$ cat src/rtl/event_counter_pkg.sv
// Shared types and helpers for the event counter bank.
package event_counter_pkg;

  typedef enum logic {
    CNT_WRAP = 1'b0,
    CNT_SAT  = 1'b1
  } cnt_mode_e;

  // Select width for a channel index; a single channel still needs one bit.
  function automatic int unsigned ch_w(input int unsigned n);
    return (n > 1) ? unsigned'($clog2(n)) : 1;
  endfunction

endpackage

$ cat src/rtl/counter_channel.sv
// One event counter channel: count, threshold, wrap/saturate mode and sticky overflow.
module counter_channel
  import event_counter_pkg::*;
#(
  parameter int unsigned               COUNTER_BITS = 32,
  parameter logic [COUNTER_BITS-1:0]   THR_RESET    = '1,
  parameter bit                        SAT_RESET    = 1'b0
) (
  input  logic                    clk_i,
  input  logic                    rstn_i,
  input  logic                    inc_i,
  input  logic                    clr_i,
  input  logic                    cfg_we_i,
  input  logic [COUNTER_BITS-1:0] cfg_thr_i,
  input  logic                    cfg_sat_i,
  output logic [COUNTER_BITS-1:0] count_o,
  output logic                    trigger_o,
  output logic                    ovf_o
);

  localparam logic [COUNTER_BITS-1:0] CntMax = '1;

  logic [COUNTER_BITS-1:0] count_q, count_d;
  logic [COUNTER_BITS-1:0] thr_q, thr_d;
  cnt_mode_e               mode_q, mode_d;
  logic                    ovf_q, ovf_d;

  always_comb begin
    count_d = count_q;
    ovf_d   = ovf_q;
    if (clr_i) begin
      count_d = '0;
      ovf_d   = 1'b0;
    end else if (inc_i) begin
      if (count_q == CntMax) begin
        ovf_d   = 1'b1;
        count_d = (mode_q == CNT_SAT) ? CntMax : '0;
      end else begin
        count_d = count_q + COUNTER_BITS'(1);
      end
    end
  end

  // Config only touches threshold and mode, so it composes freely with counting.
  always_comb begin
    thr_d  = thr_q;
    mode_d = mode_q;
    if (cfg_we_i) begin
      thr_d  = cfg_thr_i;
      mode_d = cfg_sat_i ? CNT_SAT : CNT_WRAP;
    end
  end

  always_ff @(posedge clk_i or negedge rstn_i) begin
    if (!rstn_i) begin
      count_q <= '0;
      thr_q   <= THR_RESET;
      mode_q  <= SAT_RESET ? CNT_SAT : CNT_WRAP;
      ovf_q   <= 1'b0;
    end else begin
      count_q <= count_d;
      thr_q   <= thr_d;
      mode_q  <= mode_d;
      ovf_q   <= ovf_d;
    end
  end

  assign count_o   = count_q;
  assign trigger_o = (count_q >= thr_q);
  assign ovf_o     = ovf_q;

endmodule

$ cat src/rtl/event_counter_bank.sv
// Bank of independent event counters with config decode and a registered readback mux.
module event_counter_bank
  import event_counter_pkg::*;
#(
  parameter int unsigned             COUNTER_BITS = 32,
  parameter int unsigned             N_CHANNELS   = 4,
  parameter logic [COUNTER_BITS-1:0] THR_RESET    = '1,
  parameter bit                      SAT_RESET    = 1'b0,
  localparam int unsigned            CH_W         = ch_w(N_CHANNELS)
) (
  input  logic                    clk_i,
  input  logic                    rstn_i,
  input  logic [N_CHANNELS-1:0]   en_i,
  input  logic [N_CHANNELS-1:0]   event_i,
  input  logic [N_CHANNELS-1:0]   clr_i,
  input  logic                    cfg_we_i,
  input  logic [CH_W-1:0]         cfg_sel_i,
  input  logic [COUNTER_BITS-1:0] cfg_thr_i,
  input  logic                    cfg_sat_i,
  input  logic [CH_W-1:0]         rd_sel_i,
  output logic [COUNTER_BITS-1:0] rd_count_o,
  output logic [N_CHANNELS-1:0]   trigger_o,
  output logic [N_CHANNELS-1:0]   ovf_o
);

  logic [N_CHANNELS-1:0][COUNTER_BITS-1:0] counts;
  logic [N_CHANNELS-1:0]                   ch_we;
  logic [COUNTER_BITS-1:0]                 rd_count_q, rd_count_d;

  for (genvar g = 0; g < N_CHANNELS; g++) begin : gen_ch
    // Out-of-range selects match no channel, so such writes are dropped.
    assign ch_we[g] = cfg_we_i && (cfg_sel_i == CH_W'(g));

    counter_channel #(
      .COUNTER_BITS (COUNTER_BITS),
      .THR_RESET    (THR_RESET),
      .SAT_RESET    (SAT_RESET)
    ) u_channel (
      .clk_i     (clk_i),
      .rstn_i    (rstn_i),
      .inc_i     (en_i[g] & event_i[g]),
      .clr_i     (clr_i[g]),
      .cfg_we_i  (ch_we[g]),
      .cfg_thr_i (cfg_thr_i),
      .cfg_sat_i (cfg_sat_i),
      .count_o   (counts[g]),
      .trigger_o (trigger_o[g]),
      .ovf_o     (ovf_o[g])
    );
  end

  always_comb begin
    rd_count_d = '0;
    for (int unsigned i = 0; i < N_CHANNELS; i++) begin
      if (rd_sel_i == CH_W'(i)) rd_count_d = counts[i];
    end
  end

  always_ff @(posedge clk_i or negedge rstn_i) begin
    if (!rstn_i) rd_count_q <= '0;
    else         rd_count_q <= rd_count_d;
  end

  assign rd_count_o = rd_count_q;

endmodule
$ cat config.mk
export PLATFORM = asap7
export DESIGN_NAME = event_counter_bank
export DESIGN_NICKNAME = d
export VERILOG_FILES = /design/src/rtl/event_counter_pkg.sv /design/src/rtl/counter_channel.sv /design/src/rtl/event_counter_bank.sv
export SDC_FILE = /design/constraint.sdc
export NUM_CORES = 1
export LEC_CHECK = 0
export BUFFER_PORTS_ARGS = -buffer_cell BUFx2_ASAP7_75t_R
export CAP_MARGIN = 10
export CELL_PAD_IN_SITES_DETAIL_PLACEMENT = 1
export CELL_PAD_IN_SITES_GLOBAL_PLACEMENT = 1
export CORE_MARGIN = 1
export CORE_UTILIZATION = 55
export CORNER = BC
export DETAILED_ROUTE_END_ITERATION = 6
export PLACE_DENSITY_LB_ADDON = 0.1
export SLEW_MARGIN = 10
export SYNTH_ARGS = -nofsm -noshare
export SYNTH_HDL_FRONTEND = slang
export SYNTH_SLANG_ARGS = --single-unit
$ cat constraint.sdc
# times in ps, capacitances in fF
create_clock -name clk_i -period 525 [get_ports clk_i]
set_clock_uncertainty 5 [all_clocks]
set_input_delay 105 -clock clk_i [delete_from_list [all_inputs] [get_ports clk_i]]
set_output_delay 105 -clock clk_i [all_outputs]
set_load 1 [all_outputs]
==> impl_metrics.json, run 1 <==
{
  "setup_tns_ps": 0,
  "rsz0062_at_grt": "false",
  "dr.pass1.iters": 4,
  "required_ps": 415,
  "grt_use_total_pct": 13.7,
  "grt_pass1_wl_um": 9930,
  "area_growth_pct": 8.72,
  "grt_util_m4_pct": 2.32,
  "portBuffers": 91,
  "vias": 19400,
  "drtIter0Drc": 521,
  "slew_headroom_pct": 21.6,
  "htree_levels": 1,
  "period_minus_slack_ps": 420,
  "io_pins": 92,
  "path_clk_slew_ps": 16,
  "multi_input_area_um2": 133,
  "top_usage_layer": "M2",
  "cts_sinks": 296,
  "reg2regPathDepth": 7,
  "synth_cell_types": 39,
  "startpoint_type": "register",
  "yosysTopAreaCell": "DFFASRHQNx1",
  "insertedDiodeCount": 0,
  "ir_worst_vdd_mv": 6.37,
  "die_h_um": 23.9,
  "avgSynthCellArea_um2": 0.138,
  "synth_warnings": 1,
  "critPathCaptureType": "primary output",
  "synth_cells": 1923,
  "die-area_um2": 572,
  "setup_viol": 0,
  "hpwl_um": 4910,
  "gp_congestion": 0.586,
  "die_x_um": 23.9,
  "use_m2_pct": 32.8,
  "synth_seq_cells": 296,
  "vias_per_cell": 8.15,
  "cts_setup_buffers": 0,
  "yosysMostFrequentCell": "DFFASRHQNx1",
  "holdWs_ps": 36.8,
  "routed_wl_um": 6540,
  "drive_above_1_share_pct": 22.5,
  "gr-usage-m3_pct": 29.9,
  "grt_max_degree": 86,
  "reg2reg_from": "gen_ch[1].u_channel.count_o[8]",
  "nFillCells": 3500,
  "r2r_slack_ps": 136,
  "root_buffer": "BUFx8",
  "cts_buffers": 18,
  "power_leakage_uw": 0.135,
  "async_reset_ff_share_pct": 100,
  "synthesis.area_um2": 264,
  "layout.nets": 2262,
  "slew_viol_final": 0,
  "route.detailed.drc": 0,
  "seq_area_um2": 112,
  "synthFlopType": "DFFASRHQNx1",
  "ys_top_cells_by_area": "DFFASRHQNx1, AO21x1, NOR2x1, OA21x2, INVx1",
  "cp-startpoint": "gen_ch[1].u_channel.count_o[30]",
  "ant_nets": 0,
  "cts_hold_buf": 0,
  "fmax_mhz": 2380,
  "final_hold_viol_count": 0,
  "core_area_um2": 472,
  "start_util_pct": 56.0,
  "grt_pass1_vias": 17700,
  "post-route-period-util_pct": 80.0,
  "synth_top_area_share_pct": 42.4,
  "wl_per_cell_um": 2.75,
  "status": "complete, no violations",
  "maxCapViolations": 0,
  "path_class": "register to primary output",
  "hp-class": "input port to async pin",
  "clkLatencyLatePin_ps": 70,
  "overflow": 0,
  "tightest_slew_ps": 251,
  "power_density_mw_per_mm2": 7530,
  "cts.repair.resized": 0,
  "total_power_uw": 2160,
  "synth_commonest_cells": "DFFASRHQNx1, AO21x1, INVx1",
  "cp.arrival_ps": 310,
  "cts_tree": "done",
  "rows": 80,
  "critPathMaxFanout": 7,
  "clockBufferDepth": 3,
  "ys_seq_area_share_pct": 42.4
}
[worst paths after layout]
check	end
worst max register to register	gen_ch[1].u_channel.count_o[3]
min in group clk_i	gen_ch[3].u_channel.count_o[29]
worst max-delay path	trigger_o[1]
worst min register to register	gen_ch[3].u_channel.count_o[29]
worst min-delay path	gen_ch[3].u_channel.thr_q[30]
max in group asynchronous	gen_ch[2].u_channel.thr_q[15]
[flip-flops by register name (all words and copies together), names as in the netlist]
| register | count |
|---|---|
| gen_ch.u_channel.count_o | 128 |
| gen_ch.u_channel.mode_q | 4 |
| gen_ch.u_channel.ovf_o | 4 |
| gen_ch.u_channel.thr_q | 128 |
| rd_count_o | 32 |
[critical path, cell delays in order, from the launching register on]
cell	delay (ps)
DFFASRHQNx1	65
XNOR2x2	27
OA211x2	20
OA211x2	21
AND3x1	22
AND3x1	24
AND4x1	23
AO221x1	20
BUFx2	15
[layer usage]
| layer | wire length, µm | share of wire [%] |
|---|---|---|
| M5 | 101 | 1.5 |
| M7 | 0 | 0 |
| M3 | 3440 | 53 |
| M2 | 2300 | 35 |
| M6 | 0 | 0 |
| M4 | 702 | 11 |
[layout make-up]
class                           instances  area share (%)
Tap cell                              160            1.62
Timing Repair Buffer                  104            2.92
Clock inverter                          7           0.193
Sequential cell                       296            39.0
Multi-Input combinational cell       1284            46.3
Inverter                              210            3.20
Tie cell                              296            4.50
Clock buffer                           25            2.23
[per-stage QoR]
stage / worst slack, ps / cell area (µm²) / instances / utilization, %
after global routing: 96.4 / 287 / 2382 / 60.9
after global placement: 144 / 280 / 2349 / 59.3
after detailed placement: 136 / 281 / 2350 / 59.4
after CTS: 104 / 287 / 2382 / 60.9
final: 105 / 287 / 2382 / 60.9
after floorplan: 205 / 277 / 2218 / -
[cells in the final DEF, fill, tap and decap left out, types with 5 or more instances in the layout]
master       count
AND3x1           9
OAI21x1         34
TIEHIx1        296
INVx3            5
XNOR2x2         41
XOR2x2          16
BUFx2           93
INVx1          210
OR2x2           29
BUFx6f           6
NOR2x1         200
OR4x1           48
MAJx2           23
OAI22x1          9
OA22x2           8
AO22x1          24
OR3x1           81
DFFASRHQNx1    296
OR5x1           16
OA211x2         66
BUFx16f         16
AOI22x1         32
NAND2x1         73
AO21x1         290
OA21x2         133
AOI21x1         73
BUFx3            7
AND2x2          30
AO221x1         18
[where the power goes]
| group | internal, µW | switching [µW] |
|---|---|---|
| Combinational | 316 | 281 |
| Sequential | 760 | 145 |
| Clock | 346 | 315 |
[logic make-up after synthesis]
group | count (synthesis) | share of synthesized area (%)
AOI/OAI and AO/OA | 707 | 28.7
and+or+nand+nor | 497 | 17.0
buffers and inverters | 342 | 7.23
DFF | 296 | 42.4
xor gates and xnor gates | 57 | 3.46
adders and majority gates | 23 | 1.14
other | 1 | 0.0165
(Power assumes the default switching activity.)
==> run 2: changes to the inputs <==
--- a/config.mk
+++ b/config.mk
@@ -10,7 +10,7 @@
 export CELL_PAD_IN_SITES_DETAIL_PLACEMENT = 1
 export CELL_PAD_IN_SITES_GLOBAL_PLACEMENT = 1
 export CORE_MARGIN = 1
-export CORE_UTILIZATION = 55
+export CORE_UTILIZATION = 51
 export CORNER = BC
 export DETAILED_ROUTE_END_ITERATION = 6
 export PLACE_DENSITY_LB_ADDON = 0.1
==> constraint.sdc (replaced) <==
# times in ps, capacitances in fF
create_clock -name clk_i -period 390 [get_ports clk_i]
set_clock_uncertainty 5 [all_clocks]
set_input_delay 78 -clock clk_i [delete_from_list [all_inputs] [get_ports clk_i]]
set_output_delay 78 -clock clk_i [all_outputs]
set_load 1 [all_outputs]
==> impl_metrics.json, run 2 (synthesis gave the netlist of run 1 again) <==
{
  "slew_viol_final": 0,
  "status": "complete, no violations",
  "layout.nets": 2307,
  "tightest_slew_ps": 183,
  "hpwl_um": 5050,
  "htree_levels": 1,
  "rsz0062_at_grt": "true",
  "placed_area_um2": 283,
  "drive_above_1_share_pct": 24.0,
  "path_clk_slew_ps": 22,
  "dpl_worst_slack_ps": 34.6,
  "io_pins": 92,
  "finalWorstSetupSlack_ps": 6.46,
  "required_ps": 307,
  "startpoint_type": "register",
  "final_hold_viol_count": 0,
  "cts_tree": "done",
  "area_growth_pct": 10.6,
  "cts_buffers": 18,
  "fmax_mhz": 2610,
  "gp_congestion": 0.591,
  "final_cell_mix": "DFFASRHQNx1, TIEHIx1, AO21x1, INVx1, NOR2x1",
  "grt_use_total_pct": 12.9,
  "slew_headroom_pct": 42.7,
  "clockBufferDepth": 3,
  "design_area_um2": 292,
  "rows": 84,
  "critPathMaxFanout": 6,
  "clkLatencyLatePin_ps": 71,
  "die-area_um2": 614,
  "drtIter0Drc": 549,
  "die_x_um": 24.8,
  "maxCapViolations": 0,
  "ir_worst_vdd_mv": 3.90,
  "core_area_um2": 516,
  "routed_wl_um": 6690,
  "grt_pass1_wl_um": 10100,
  "portBuffers": 91,
  "wl_per_cell_um": 2.75,
  "overflow": 0,
  "power_density_mw_per_mm2": 10100,
  "start_util_pct": 51.3,
  "setup_tns_ps": 0,
  "root_buffer": "BUFx8",
  "setup_viol": 0,
  "grt_pass1_vias": 17600,
  "path_class": "register to primary output",
  "critPathCaptureType": "primary output",
  "holdWs_ps": 5.26,
  "route.detailed.drc": 0,
  "cts_sinks": 296,
  "vias_per_cell": 8.05,
  "cp.arrival_ps": 301,
  "ant_nets": 0,
  "dr.pass1.iters": 4,
  "vias": 19600,
  "hp-class": "input port to async pin",
  "power_leakage_uw": 0.141,
  "cts_hold_buf": 0,
  "period_minus_slack_ps": 384,
  "post-route-period-util_pct": 98.3,
  "grt_max_degree": 67,
  "insertedDiodeCount": 0,
  "die_h_um": 24.8
}
## run 2: cell count changes in the layout (fill, tap and decap cells not counted), sizes merged
cell | previous run | this run
INV | 217 | 214
BUF | 129 | 177
## run 2: final timing paths
check | to | slack [ps] | start | cells past startpoint
setup / recovery | trigger_o[3] | 6 | gen_ch[3].u_channel.count_o[10] | 8
hold / removal | gen_ch[0].u_channel.count_o[6] | 5 | rstn_i | 1
setup reg to reg | gen_ch[3].u_channel.count_o[11] | 18 | gen_ch[3].u_channel.count_o[0] | 7
hold reg to reg | gen_ch[3].u_channel.count_o[29] | 36 | gen_ch[3].u_channel.count_o[29] | 1
max in group asynchronous | gen_ch[1].u_channel.thr_q[14] | 211 | rstn_i | 2
min in group clk_i | gen_ch[0].u_channel.ovf_o | 14 | clr_i[0] | 2
## run 2: stage by stage
step                power (µW)  instances  util [%]
floorplan                 1880       2218         -
global placement          2020       2377      54.8
detailed placement        2030       2378      54.8
CTS                       2950       2410      56.3
global route              3040       2435      56.7
finish                    2960       2435      56.7
## run 2: critical path: stages (launching register included)
cell         delay (ps)
DFFASRHQNx1          60
XOR2x2               30
AO221x1              17
OR3x1                13
OA211x2              21
AOI211x1             15
OR4x1                32
AO221x1              24
BUFx2                15
## run 2: metal layers
| metal | vias up | routed length, µm | global-route usage, % |
|---|---|---|---|
| M7 | - | 0 | 0 |
| M6 | 0 | 0 | 0 |
| M5 | 0 | 78 | 1.26 |
| M4 | 68 | 713 | 2.12 |
| M3 | 1164 | 3380 | 27.2 |
| M2 | 11400 | 2510 | 32.0 |
| M1 | 6991 | - | - |
## run 2: cell type report
cell class              count  area (µm²)
fillers                  3600         223
multi-input cells        1284         133
flip-flops and latches    296         112
tie cells                 296        12.9
repair buffers            149        12.6
inverters                 210        9.20
clock buffers              28        7.09
well taps                 168        4.90
clock inverters             4       0.306
## run 2: power by group
group          total, µW  switching, µW  internal [µW]  leakage, µW
Combinational        820            386            433        0.101
Sequential          1210            186           1020       0.0328
Clock                932            425            507      0.00712
## run 2: what timing repair did
item	CTS	global route
endpoints found under the setup margin	0	4
resized for setup	0	1
setup buffers	0	25
